$ cat config.mk
export PLATFORM = asap7
export DESIGN_NAME = lsu_rmw_flat
export DESIGN_NICKNAME = d
export VERILOG_FILES = /design/src/rtl/lsu_rmw_if.sv /design/src/rtl/lsu_rmw.sv /design/src/flat_wrapper.sv
export SDC_FILE = /design/constraint.sdc
export NUM_CORES = 1
export LEC_CHECK = 0
export BUFFER_PORTS_ARGS = -buffer_cell BUFx2_ASAP7_75t_R
export CORE_MARGIN = 1
export CORE_UTILIZATION = 59
export CORNER = BC
export DETAILED_ROUTE_END_ITERATION = 16
export PLACE_DENSITY_LB_ADDON = 0.08
export SLEW_MARGIN = 10
export SYNTH_ARGS = -nofsm -noshare
export SYNTH_HDL_FRONTEND = slang
export SYNTH_SLANG_ARGS = --single-unit
$ cat constraint.sdc
# times in ps, capacitances in fF
create_clock -name clk -period 520 [get_ports clk]
set_clock_uncertainty 10 [all_clocks]
set_input_delay 26 -clock clk [delete_from_list [all_inputs] [get_ports clk]]
set_output_delay 26 -clock clk [all_outputs]
set_load 0.5 [all_outputs]
$ cat src/rtl/lsu_rmw_if.sv
// Core request/response and word-only data-port signals of the load/store unit.
// master = core + memory side, slave = lsu_rmw.
interface lsu_rmw_if #(
  parameter int ADDR_W = 32,
  parameter int DATA_W = 32
);
  logic              req_valid;
  logic              req_ready;
  logic              req_we;
  logic [2:0]        req_funct3;
  logic [ADDR_W-1:0] req_addr;
  logic [DATA_W-1:0] req_wdata;
  logic              resp_valid;
  logic [DATA_W-1:0] resp_rdata;
  logic              resp_err;
  logic [ADDR_W-1:0] d_addr;
  logic [DATA_W-1:0] d_wdata;
  logic              d_we;
  logic [DATA_W-1:0] d_rdata;

  modport master (
    output req_valid, req_we, req_funct3, req_addr, req_wdata, d_rdata,
    input  req_ready, resp_valid, resp_rdata, resp_err, d_addr, d_wdata, d_we
  );

  modport slave (
    input  req_valid, req_we, req_funct3, req_addr, req_wdata, d_rdata,
    output req_ready, resp_valid, resp_rdata, resp_err, d_addr, d_wdata, d_we
  );
endinterface

$ cat src/rtl/lsu_rmw.sv
// RV32I load/store unit: byte/half/word accesses mapped onto a word-only data port,
// sub-word stores by read-modify-write; misaligned/illegal requests answer with err.
module lsu_rmw #(
  parameter int ADDR_W = 32,
  parameter int DATA_W = 32
) (
  input  logic      clk,
  input  logic      rst_n,
  lsu_rmw_if.slave  bus
);

  typedef enum logic [2:0] {IDLE, LOAD, RMW_RD, WRITE, RESP} state_e;

  state_e            state_q, state_d;
  logic [2:0]        funct3_q;
  logic [1:0]        addr_q;
  logic [15:0]       wdata_q;
  logic              err_q;
  logic [ADDR_W-1:0] d_addr_q;
  logic [DATA_W-1:0] d_wdata_q;
  logic [DATA_W-1:0] rdata_q;

  logic              accept;
  logic              req_err;
  logic [DATA_W-1:0] byte_sh;
  logic [DATA_W-1:0] half_sh;
  logic [DATA_W-1:0] ld_val;
  logic [DATA_W-1:0] merged;

  assign accept = bus.req_valid && (state_q == IDLE);

  always_comb begin
    req_err = 1'b0;
    if (!(bus.req_funct3 inside {3'b000, 3'b001, 3'b010, 3'b100, 3'b101}))
      req_err = 1'b1;
    if (bus.req_we && bus.req_funct3[2])
      req_err = 1'b1;
    if (bus.req_funct3[1:0] == 2'b01 && bus.req_addr[0])
      req_err = 1'b1;
    if (bus.req_funct3[1:0] == 2'b10 && bus.req_addr[1:0] != 2'b00)
      req_err = 1'b1;
  end

  // Lane extraction for loads; funct3[2] selects zero- instead of sign-extension.
  always_comb begin
    byte_sh = bus.d_rdata >> {addr_q, 3'b000};
    half_sh = bus.d_rdata >> {addr_q[1], 4'b0000};
    case (funct3_q[1:0])
      2'b00:   ld_val = {{24{~funct3_q[2] & byte_sh[7]}}, byte_sh[7:0]};
      2'b01:   ld_val = {{16{~funct3_q[2] & half_sh[15]}}, half_sh[15:0]};
      default: ld_val = bus.d_rdata;
    endcase
  end

  always_comb begin
    merged = bus.d_rdata;
    if (funct3_q[1:0] == 2'b00)
      merged[{addr_q, 3'b000} +: 8] = wdata_q[7:0];
    else
      merged[{addr_q[1], 4'b0000} +: 16] = wdata_q;
  end

  always_ff @(posedge clk) begin
    if (!rst_n) state_q <= IDLE;
    else        state_q <= state_d;
  end

  always_comb begin
    state_d = state_q;
    case (state_q)
      IDLE: begin
        if (accept) begin
          if (req_err)                       state_d = RESP;
          else if (!bus.req_we)              state_d = LOAD;
          else if (bus.req_funct3 == 3'b010) state_d = WRITE;
          else                               state_d = RMW_RD;
        end
      end
      LOAD:    state_d = RESP;
      RMW_RD:  state_d = WRITE;
      WRITE:   state_d = RESP;
      RESP:    state_d = IDLE;
      default: state_d = IDLE;
    endcase
  end

  always_ff @(posedge clk) begin
    if (!rst_n) begin
      funct3_q  <= '0;
      addr_q    <= '0;
      wdata_q   <= '0;
      err_q     <= 1'b0;
      d_addr_q  <= '0;
      d_wdata_q <= '0;
      rdata_q   <= '0;
    end else begin
      case (state_q)
        IDLE: begin
          if (accept) begin
            funct3_q <= bus.req_funct3;
            addr_q   <= bus.req_addr[1:0];
            wdata_q  <= bus.req_wdata[15:0];
            err_q    <= req_err;
            rdata_q  <= '0;
            // Errors leave the data port untouched.
            if (!req_err) begin
              d_addr_q <= {bus.req_addr[ADDR_W-1:2], 2'b00};
              if (bus.req_we && bus.req_funct3 == 3'b010)
                d_wdata_q <= bus.req_wdata;
            end
          end
        end
        LOAD:    rdata_q   <= ld_val;
        RMW_RD:  d_wdata_q <= merged;
        default: ;
      endcase
    end
  end

  // Gating with rst_n keeps a write or response from escaping in the reset cycle.
  always_comb begin
    bus.req_ready  = (state_q == IDLE);
    bus.d_we       = (state_q == WRITE) && rst_n;
    bus.resp_valid = (state_q == RESP) && rst_n;
    bus.resp_err   = bus.resp_valid && err_q;
    bus.resp_rdata = rdata_q;
    bus.d_addr     = d_addr_q;
    bus.d_wdata    = d_wdata_q;
  end

endmodule
$ cat src/flat_wrapper.sv
// flat-port wrapper written by rule: the top's interface ports become plain ports
module lsu_rmw_flat 
#(
  parameter int ADDR_W = 32,
  parameter int DATA_W = 32
)
  (clk, rst_n, bus_req_valid, bus_req_we, bus_req_funct3, bus_req_addr, bus_req_wdata, bus_d_rdata, bus_req_ready, bus_resp_valid, bus_resp_rdata, bus_resp_err, bus_d_addr, bus_d_wdata, bus_d_we);
  lsu_rmw_if #(.ADDR_W(ADDR_W), .DATA_W(DATA_W)) bus_i ();
  input  logic clk;
  input  logic rst_n;
  input wire logic [$bits(bus_i.req_valid)-1:0] bus_req_valid;
  input wire logic [$bits(bus_i.req_we)-1:0] bus_req_we;
  input wire logic [$bits(bus_i.req_funct3)-1:0] bus_req_funct3;
  input wire logic [$bits(bus_i.req_addr)-1:0] bus_req_addr;
  input wire logic [$bits(bus_i.req_wdata)-1:0] bus_req_wdata;
  input wire logic [$bits(bus_i.d_rdata)-1:0] bus_d_rdata;
  output wire logic [$bits(bus_i.req_ready)-1:0] bus_req_ready;
  output wire logic [$bits(bus_i.resp_valid)-1:0] bus_resp_valid;
  output wire logic [$bits(bus_i.resp_rdata)-1:0] bus_resp_rdata;
  output wire logic [$bits(bus_i.resp_err)-1:0] bus_resp_err;
  output wire logic [$bits(bus_i.d_addr)-1:0] bus_d_addr;
  output wire logic [$bits(bus_i.d_wdata)-1:0] bus_d_wdata;
  output wire logic [$bits(bus_i.d_we)-1:0] bus_d_we;
  assign bus_i.req_valid = bus_req_valid;
  assign bus_i.req_we = bus_req_we;
  assign bus_i.req_funct3 = bus_req_funct3;
  assign bus_i.req_addr = bus_req_addr;
  assign bus_i.req_wdata = bus_req_wdata;
  assign bus_i.d_rdata = bus_d_rdata;
  assign bus_req_ready = bus_i.req_ready;
  assign bus_resp_valid = bus_i.resp_valid;
  assign bus_resp_rdata = bus_i.resp_rdata;
  assign bus_resp_err = bus_i.resp_err;
  assign bus_d_addr = bus_i.d_addr;
  assign bus_d_wdata = bus_i.d_wdata;
  assign bus_d_we = bus_i.d_we;
  lsu_rmw #(.ADDR_W(ADDR_W), .DATA_W(DATA_W)) u_core (.clk(clk), .rst_n(rst_n), .bus(bus_i));
endmodule
==> impl_metrics.env, run 1 <==
export IMPL_yosysTopAreaCell="DFFHQNx1"
export IMPL_drive_gt1_share_pct=62.4
export IMPL_worstSetupPathType="flop to flop"
export IMPL_crit_required_ps=566
export IMPL_pre_cts_slack_ps=217
export IMPL_diodes=0
export IMPL_gp_congestion=0.589
export IMPL_start_util_pct=60.7
export IMPL_ys_ff_latch=119
export IMPL_top_level_ports=203
export IMPL_fillers=777
export IMPL_cts_tree="done"
export IMPL_syn_to_final_growth_pct=29.3
export IMPL_firstDrtPassIters=4
export IMPL_vias_per_cell=7.33
export IMPL_cp_arrival_ps=367
export IMPL_post_cts_resized=0
export IMPL_first_global_vias=8343
export IMPL_grt_usage_pct=14.6
export IMPL_core_um2=164
export IMPL_final_nets=1223
export IMPL_rsz0062_at_grt="no"
export IMPL_synthDominantCellAreaShare_pct=34.9
export IMPL_ys_top_cells_by_area="DFFHQNx1, OA211x2, OA21x2, AO21x1, AND2x2"
export IMPL_cp_max_fo=52
export IMPL_layout_area_seq_um2=34.7
export IMPL_hold_viol=0
export IMPL_cp_start_kind="flop"
export IMPL_outcome="completed"
export IMPL_max_slew_worst_pin_slew_ps=283
export IMPL_die_w_um=15.0
export IMPL_synth_top_cells_by_count="DFFHQNx1, INVx1, OA21x2, OA211x2, AO21x1"
export IMPL_leakagePower_nw=87.3
export IMPL_setup_violations=0
export IMPL_async_flop_share_pct=0
export IMPL_clockBufferDepth=2
export IMPL_fin_tns_setup_ps=0
export IMPL_ys_seq_area_share_pct=34.9
export IMPL_cts_root_buffer="BUFx4"
export IMPL_grt_first_pass_wirelength_um=4190
export IMPL_clock_latency_ps=61
export IMPL_cts_sinks=119
export IMPL_hpwl_um=1870
export IMPL_post_cts_setup_buffer_count=0
export IMPL_drcViolationCount=0
export IMPL_crit_path_end_kind="flop"
export IMPL_htree_levels=4
export IMPL_grt_max_degree=106
export IMPL_report_final_slew_viol_count=0
export IMPL_port_buffers=200
export IMPL_post_route_cell_area_um2=129
export IMPL_synth_area_per_cell_um2=0.120
export IMPL_wl_per_cell_um=2.24
export IMPL_slew_headroom_pct=11.5
export IMPL_die_area_um2=224
export IMPL_placed_cell_area_um2=112
export IMPL_num_rows=47
export IMPL_ys_flop_type="DFFHQNx1"
export IMPL_detail_route_antenna_nets=0
export IMPL_die_h_um=15.0
export IMPL_hold_slack_ps=2.66
export IMPL_hold_path_class="input port to flop"
export IMPL_clk_pin_slew_ps=11
export IMPL_drt_total_wl_um=2740
export IMPL_fin_crit_ps=321
export IMPL_vias=8976
export IMPL_multi_input_comb_area_um2=53.8
export IMPL_syn_inst=829
export IMPL_p_per_area_nw_per_um2=9370
export IMPL_yosysWarningCount=1
export IMPL_ys_types=27
export IMPL_setup_ws_ps=199
export IMPL_max_freq_mhz=3120
export IMPL_cts_buffers=17
export IMPL_syn_area_um2=99.4
export IMPL_irDropWorstVdd_uv=3300
export IMPL_grt_overflow=0
export IMPL_maxCapViolCount=0
export IMPL_drtIter0Drc=271
export IMPL_finalCritPeriodShare_pct=61.7
[routing by layer]
metal | up-vias | routed length, um | track usage [%] | share of wire [%]
M1 | 3444 | - | - | -
M2 | 4686 | 940 | 32.4 | 34
M4 | 144 | 314 | 4.04 | 11
M7 | - | 0 | 0 | 0
M5 | 0 | 149 | 5.69 | 5.4
M3 | 702 | 1330 | 29.0 | 49
M6 | 0 | 0 | 0 | 0
[where the power goes]
| part | leakage, nW | total (W) | switching [W] | internal (W) |
|---|---|---|---|---|
| Combinational | 61.1 | 0.000278 | 0.000131 | 0.000147 |
| Clock | 6.74 | 0.000528 | 0.000159 | 0.000369 |
| Sequential | 19.5 | 0.000398 | 0.0000175 | 0.000381 |
[kinds of logic (layout without fill, tap and decap cells)]
| family | Yosys count | in the layout | synth area share [%] |
|---|---|---|---|
| DFF | 119 | 119 | 34.9 |
| buffers and inverters | 192 | 493 | 10.9 |
| and+or+nand+nor | 173 | 173 | 15.6 |
| AOI/OAI and AO/OA | 344 | 344 | 38.5 |
| other | 1 | 2 | 0.0440 |
[placed cells by master, fill, tap and decap left out, types with 9 or more instances in the layout]
cell | netlist | layout
AND2x2 | 70 | 70
AND3x1 | 23 | 23
AO21x1 | 73 | 73
AO221x1 | 11 | 11
AO32x1 | 9 | 9
BUFx10 | 0 | 16
BUFx2 | 64 | 339
DFFHQNx1 | 119 | 119
INVx1 | 119 | 119
NAND2x1 | 22 | 22
OA211x2 | 102 | 102
OA21x2 | 107 | 107
OAI21x1 | 16 | 16
OR2x2 | 31 | 31
OR3x1 | 17 | 17
[sequential cells by signal, summed over array words and instances (netlist names)]
register / flops
u_core.bus.d_addr: 30
u_core.funct3_q: 3
u_core.err_q: 1
u_core.bus.d_wdata: 32
u_core.bus.resp_rdata: 32
u_core.wdata_q: 16
u_core.addr_q: 2
u_core.state_q: 3
[final timing paths]
kind         slack [ps]                                  start  cells after the start                                endpoint
max reg2reg         199         u_core.state_q[2]$_SDFFE_PN0P_                      5  u_core.bus.resp_rdata[14]$_SDFFE_PN0P_
max                 199         u_core.state_q[2]$_SDFFE_PN0P_                      5  u_core.bus.resp_rdata[14]$_SDFFE_PN0P_
min                   3                        bus_d_rdata[21]                      4  u_core.bus.resp_rdata[21]$_SDFFE_PN0P_
min reg2reg          39  u_core.bus.resp_rdata[7]$_SDFFE_PN0P_                      2   u_core.bus.resp_rdata[7]$_SDFFE_PN0P_
[worst max-delay path, stage by stage (launching register included)]
cell and delay, ps:
DFFHQNx1 49, AND3x1 41, AND2x4 38, NOR2x1 92, AND2x2 37, OA21x2 17
[cell type report]
cell class	instances	share of cell area, %
clock buffers	27	5.14
clock inverters	3	0.238
inverters	120	4.09
tie cells	2	0.0680
multi-input cells	517	41.9
flip-flops and latches	119	27.0
repair buffers	343	19.5
well taps	94	2.13
[what timing repair did]
item                       4_1_cts  5_1_grt
setup endpoints to repair        0        0
hold endpoints to repair        73        1
hold buffers                   138        1
[stage by stage]
| step | cells | util, % | power, W |
|---|---|---|---|
| final | 1225 | 78.5 | 0.00120 |
| after global routing | 1225 | 78.5 | 0.00122 |
| after CTS | 1224 | 78.5 | 0.00120 |
| after detailed placement | 1056 | 68.1 | 0.000656 |
| after global placement | 1056 | 68.1 | 0.000652 |
| after floorplan | 830 | - | 0.000609 |
Note: power is estimated with default switching activity, not from simulation.
==> run 2: changes to the inputs <==
Settings changed: ABC_AREA from default to 1, CORE_UTILIZATION 59 to 50.
Clock period 520 ps to 260 ps, I/O delays scaled along.
==> impl_metrics.env, run 2 <==
export IMPL_layout_commonest_cell="BUFx2"
export IMPL_ys_top_cells_by_area="DFFHQNx1, OAI21x1, NAND2x1, AOI21x1, NOR2x1"
export IMPL_ys_flop_type="DFFHQNx1"
export IMPL_rr_endpoint="u_core.bus.resp_rdata[23]$_SDFFE_PN0P_"
export IMPL_setup_violations=0
export IMPL_synth_top_cells_by_count="NAND2x1, INVx1, DFFHQNx1, OAI21x1, NOR2x1"
export IMPL_reg2reg_from="u_core.funct3_q[1]$_SDFFE_PN0P_"
export IMPL_fin_tns_setup_ps=0
export IMPL_htree_levels=4
export IMPL_ys_types=28
export IMPL_crit_end="u_core.bus.resp_rdata[23]$_SDFFE_PN0P_"
export IMPL_async_flop_share_pct=0
export IMPL_die_w_um=17.0
export IMPL_drcViolationCount=0
export IMPL_post_cts_resized=0
export IMPL_grt_first_pass_wirelength_um=4760
export IMPL_leakagePower_nw=102
export IMPL_clk_pin_slew_ps=13
export IMPL_rrSetupSlack_ps=17
export IMPL_diodes=0
export IMPL_drive_gt1_share_pct=49.0
export IMPL_outcome="completed"
export IMPL_grt_overflow=0
export IMPL_wl_m4_um=358
export IMPL_fin_crit_ps=243
export IMPL_finalCritPeriodShare_pct=93.6
export IMPL_final_nets=1641
export IMPL_cts_buffers=17
export IMPL_slowest_stage="DFFHQNx1"
export IMPL_mostFrequentLayoutCells="BUFx2, NAND2x1, INVx1, DFFHQNx1, OAI21x1"
export IMPL_crit_path_max_incr_delay_ps=56
export IMPL_firstDrtPassIters=4
export IMPL_worstSetupPathType="flop to flop"
export IMPL_first_global_vias=9670
export IMPL_vias=10800
export IMPL_synthDominantCellAreaShare_pct=31.0
export IMPL_post_route_cell_area_um2=163
export IMPL_placed_cells=1244
export IMPL_critPathLaunch="u_core.funct3_q[1]$_SDFFE_PN0P_"
export IMPL_vias_per_cell=6.53
export IMPL_path_cells="NAND2x1 -> INVx1 -> NAND2x1 -> AOI21x1 -> BUFx6f -> OAI21x1 -> AOI21x1 -> BUFx2"
export IMPL_yosysWarningCount=1
export IMPL_wirelength_m2_um=1140
export IMPL_syn_to_final_growth_pct=45.7
export IMPL_cts_root_buffer="BUFx4"
export IMPL_ff2ff_path_depth=8
export IMPL_clockBufferDepth=2
export IMPL_max_slew_worst_pin_slew_ps=153
export IMPL_placed_cell_area_um2=128
export IMPL_cts_tree="done"
export IMPL_start_util_pct=50.6
export IMPL_crit_required_ps=305
export IMPL_detail_route_antenna_nets=0
export IMPL_p_per_area_nw_per_um2=15900
export IMPL_grt_usage_pct=13.0
export IMPL_crit_path_end_kind="flop"
export IMPL_wl_per_cell_um=1.97
export IMPL_die_h_um=17.0
export IMPL_maxCapViolCount=0
export IMPL_die_area_um2=288
export IMPL_slew_headroom_pct=52.2
export IMPL_fillers=1157
export IMPL_syn_inst=969
export IMPL_max_freq_mhz=4110
export IMPL_cp_max_fo=12
export IMPL_core_um2=221
export IMPL_ys_ff_latch=119
export IMPL_cts_sinks=119
export IMPL_drtIter0Drc=176
export IMPL_ys_seq_area_share_pct=31.0
export IMPL_top_level_ports=203
export IMPL_gp_congestion=0.609
export IMPL_highest_layer="M7"
export IMPL_synth_area_per_cell_um2=0.116
export IMPL_drt_total_wl_um=3280
export IMPL_cp_start_kind="flop"
export IMPL_clock_latency_ps=62
export IMPL_irDropWorstVdd_uv=6160
export IMPL_num_rows=55
export IMPL_hold_path_class="input port to flop"
export IMPL_wl_m3_um=1650
export IMPL_port_buffers=200
export IMPL_cp_arrival_ps=288
export IMPL_grt_max_degree=61
export IMPL_hold_viol=0
export IMPL_hpwl_um=2120
export IMPL_rsz0062_at_grt="no"
export IMPL_report_final_slew_viol_count=0
export IMPL_syn_area_um2=112
export IMPL_synth_most_common_cell="NAND2x1"
export IMPL_yosysTopAreaCell="DFFHQNx1"
export IMPL_final_cell_count_no_fill=1660
==> run 2: cell types whose count changed after synthesis, sizes merged, moves of 31 or more <==
cell	delta
AND2	-57
AO21	-48
AOI21	+95
NAND2	+127
NOR2	+109
OA21	-42
OA211	-78
OAI21	+100
OR2	-31
==> run 2: cell families (layout without fill, tap and decap cells) <==
| kind of cell | Yosys count | after routing | synth area share, % |
|---|---|---|---|
| flip-flops | 119 | 119 | 31.0 |
| buffers and inverters | 212 | 792 | 10.5 |
| AO/OA/AOI/OAI | 354 | 354 | 36.0 |
| AND/OR/NAND/NOR | 283 | 283 | 22.5 |
| other | 1 | 2 | 0.0390 |
==> run 2: stage by stage <==
stage	power, W	hold WS, ps	utilization, %	setup slack, ps
after floorplan	0.00133	8.57	-	47.6
after global placement	0.00147	20.0	57.8	35.8
after detailed placement	0.00147	20.1	57.8	31.9
after CTS	0.00254	-25.8	69.6	27.8
after global routing	0.00266	0.00695	73.8	8.63
final	0.00260	1.79	73.8	16.7
==> run 2: worst max-delay path: cells and delay by family (launching register included) <==
kind,cells,cell delay (ps)
compound gates,3,44
buf+inv,3,66
simple gates,2,57
flops,1,56
==> run 2: how the worst min path moves through the flow <==
stage	startpoint	end	slack, ps	cells past startpoint
floorplan	bus_req_addr[0]	u_core.addr_q[0]$_SDFFE_PN0P_	9	1
global placement	bus_req_addr[19]	u_core.bus.d_addr[19]$_SDFFE_PN0P_	20	2
detailed placement	bus_req_addr[21]	u_core.bus.d_addr[21]$_SDFFE_PN0P_	20	2
CTS	bus_d_rdata[8]	u_core.bus.resp_rdata[8]$_SDFFE_PN0P_	-26	5
global route	bus_req_addr[30]	u_core.bus.d_addr[30]$_SDFFE_PN0P_	0.007	6
finish	bus_d_rdata[9]	u_core.bus.d_wdata[9]$_SDFFE_PN0P_	2	7
==> run 2: layout make-up <==
type	instances	area [um2]	area share, %
clock buffer	22	5.35	3.28
clock inverter	9	1.88	1.15
tie	2	0.0875	0.0536
multi-input combinational	637	65.5	40.1
inverter	147	6.58	4.03
timing repair buffer	614	46.0	28.2
sequential	119	34.7	21.2
tap	110	3.21	1.96
==> run 2: timing repair <==
item | CTS | global route
endpoints found under the hold margin | 119 | 89
hold buffers | 258 | 127
setup endpoints to repair | 0 | 0
setup buffers | 0 | 0
==> run 2: per-layer routing <==
layer  vias up  global-route usage [%]
M1        4261                       -
M2        5710                    28.7
M3         750                    26.5
M4         121                    4.26
M5           2                    3.66
M6           2                       0
M7           -                       0
==> run 2: report_power, final <==
| part | total (W) | switching, W | internal (W) |
|---|---|---|---|
| Clock | 0.000988 | 0.000364 | 0.000624 |
| Sequential | 0.000802 | 0.0000425 | 0.000760 |
| Combinational | 0.000813 | 0.000434 | 0.000379 |
==> run 3: changes to the inputs <==
Settings changed: CORE_UTILIZATION 50 to 60.
Clock period 260 ps to 284 ps, I/O delays scaled along.
==> impl_metrics.env, run 3 (same netlist as run 2, synthesis figures left out) <==
export IMPL_maxCapViolCount=0
export IMPL_post_cts_setup_buffer_count=0
export IMPL_top_level_ports=203
export IMPL_irDropWorstVdd_uv=6560
export IMPL_placed_cell_area_um2=127
export IMPL_grt_usage_pct=15.7
export IMPL_reg2reg_from="u_core.addr_q[1]$_SDFFE_PN0P_"
export IMPL_drt_total_wl_um=3520
export IMPL_num_rows=50
export IMPL_cts_sinks=119
export IMPL_htree_levels=4
export IMPL_hold_path_class="input port to flop"
export IMPL_crit_required_ps=325
export IMPL_drtIter0Drc=232
export IMPL_placed_cells=1230
export IMPL_rrSetupSlack_ps=25
export IMPL_cts_buffers=17
export IMPL_cts_tree="done"
export IMPL_clk_pin_slew_ps=11
export IMPL_fin_tns_setup_ps=0
export IMPL_setup_violations=0
export IMPL_cp_max_fo=35
export IMPL_grt_overflow=0
export IMPL_wl_m3_um=1830
export IMPL_wirelength_m2_um=1070
export IMPL_die_area_um2=245
export IMPL_max_slew_worst_pin_slew_ps=130
export IMPL_max_freq_mhz=3870
export IMPL_outcome="completed"
export IMPL_grt_first_pass_wirelength_um=4930
export IMPL_hold_path_startpoint="bus_d_rdata[18]"
export IMPL_ff2ff_path_depth=7
export IMPL_core_um2=184
export IMPL_mostFrequentLayoutCells="BUFx2, NAND2x1, INVx1, DFFHQNx1, OAI21x1"
export IMPL_fillers=698
export IMPL_fin_crit_ps=259
export IMPL_worstSetupPathType="flop to flop"
export IMPL_cts_root_buffer="BUFx4"
export IMPL_clockBufferDepth=2
export IMPL_clock_latency_ps=62
export IMPL_rr_endpoint="u_core.bus.d_wdata[1]$_SDFFE_PN0P_"
export IMPL_start_util_pct=61.0
export IMPL_setup_ws_ps=25.3
export IMPL_pre_cts_slack_ps=39.4
export IMPL_post_route_cell_area_um2=161
export IMPL_multi_input_comb_area_um2=65.5
export IMPL_cp_arrival_ps=300
export IMPL_crit_path_end_kind="flop"
export IMPL_slew_headroom_pct=59.3
export IMPL_rsz0062_at_grt="no"
export IMPL_detail_route_antenna_nets=0
export IMPL_hold_viol=0
export IMPL_hpwl_um=2080
export IMPL_first_global_vias=9871
export IMPL_drcViolationCount=0
export IMPL_vias_per_cell=6.86
export IMPL_diodes=0
export IMPL_wl_per_cell_um=2.17
export IMPL_port_buffers=200
export IMPL_min_path_cells=6
export IMPL_report_final_slew_viol_count=0
export IMPL_grt_max_degree=62
export IMPL_final_cell_count_no_fill=1625
export IMPL_p_per_area_nw_per_um2=15000
export IMPL_vias=11100
export IMPL_gp_congestion=0.609
export IMPL_syn_to_final_growth_pct=43.5
export IMPL_layout_area_seq_um2=34.7
export IMPL_firstDrtPassIters=4
export IMPL_layout_commonest_cell="BUFx2"
export IMPL_power_w=0.00242
export IMPL_cp_start_kind="flop"
export IMPL_wl_m4_um=466
export IMPL_whs_endpoint="u_core.bus.resp_rdata[18]$_SDFFE_PN0P_"
export IMPL_leakagePower_nw=101
export IMPL_finalCritPeriodShare_pct=91.1
export IMPL_drive_gt1_share_pct=48.1
export IMPL_final_nets=1616
export IMPL_die_h_um=15.7
export IMPL_die_w_um=15.7
-- run 3: cell count changes in the layout (fill, tap and decap cells not counted), sizes merged --
cell and delta:
CKINVDC -3, BUF -22
-- run 3: worst max path at each step --
| stage | startpoint | to | slack (ps) | cells after the start |
|---|---|---|---|---|
| finish | u_core.addr_q[1]$_SDFFE_PN0P_ | u_core.bus.d_wdata[1]$_SDFFE_PN0P_ | 25 | 7 |
| CTS | u_core.addr_q[1]$_SDFFE_PN0P_ | u_core.bus.d_wdata[5]$_SDFFE_PN0P_ | 29 | 7 |
| global placement | u_core.addr_q[1]$_SDFFE_PN0P_ | u_core.bus.d_wdata[4]$_SDFFE_PN0P_ | 43 | 6 |
| detailed placement | u_core.addr_q[1]$_SDFFE_PN0P_ | u_core.bus.d_wdata[4]$_SDFFE_PN0P_ | 39 | 6 |
| floorplan | u_core.funct3_q[1]$_SDFFE_PN0P_ | u_core.bus.resp_rdata[16]$_SDFFE_PN0P_ | 72 | 7 |
| global route | u_core.addr_q[1]$_SDFFE_PN0P_ | u_core.bus.d_wdata[1]$_SDFFE_PN0P_ | 19 | 7 |
-- run 3: layout make-up --
type,count,share of cell area (%)
well taps,100,1.81
flip-flops and latches,119,21.6
multi-input cells,637,40.8
tie cells,2,0.0544
clock inverters,6,0.544
repair buffers,589,27.4
inverters,147,4.09
clock buffers,25,3.75
-- run 3: report_power, final --
group          switching [W]  internal, W
Combinational       0.000404     0.000338
Sequential         0.0000387     0.000696
Clock               0.000316     0.000625
Total               0.000759      0.00166
-- run 3: routing by layer --
metal	vias to the layer above	part of all wire, %	GRT usage (%)
M7	-	0	0
M4	149	13	5.22
M2	5798	30	32.7
M1	4211	-	-
M6	0	0	0
M5	0	4.2	4.94
M3	985	52	33.5
-- run 3: stage by stage --
step                hold WS (ps)  util, %
CTS                        -24.8     83.1
global placement            21.2     69.3
global route               0.582     87.5
detailed placement          21.3     69.3
finish                     0.615     87.5
floorplan                   9.77        -
-- run 3: worst max-delay path: stages, from the launching register on --
cell and delay (ps):
DFFHQNx1 54, BUFx3 44, OAI21x1 60, AO21x1 32, OAI21x1 9, BUFx2 15
OAI21x1 8, NOR2x1 11
-- run 3: timing repair --
action                    CTS  global route
gates resized for setup     0             0
hold buffers              253           111
hold endpoints to repair  119            89
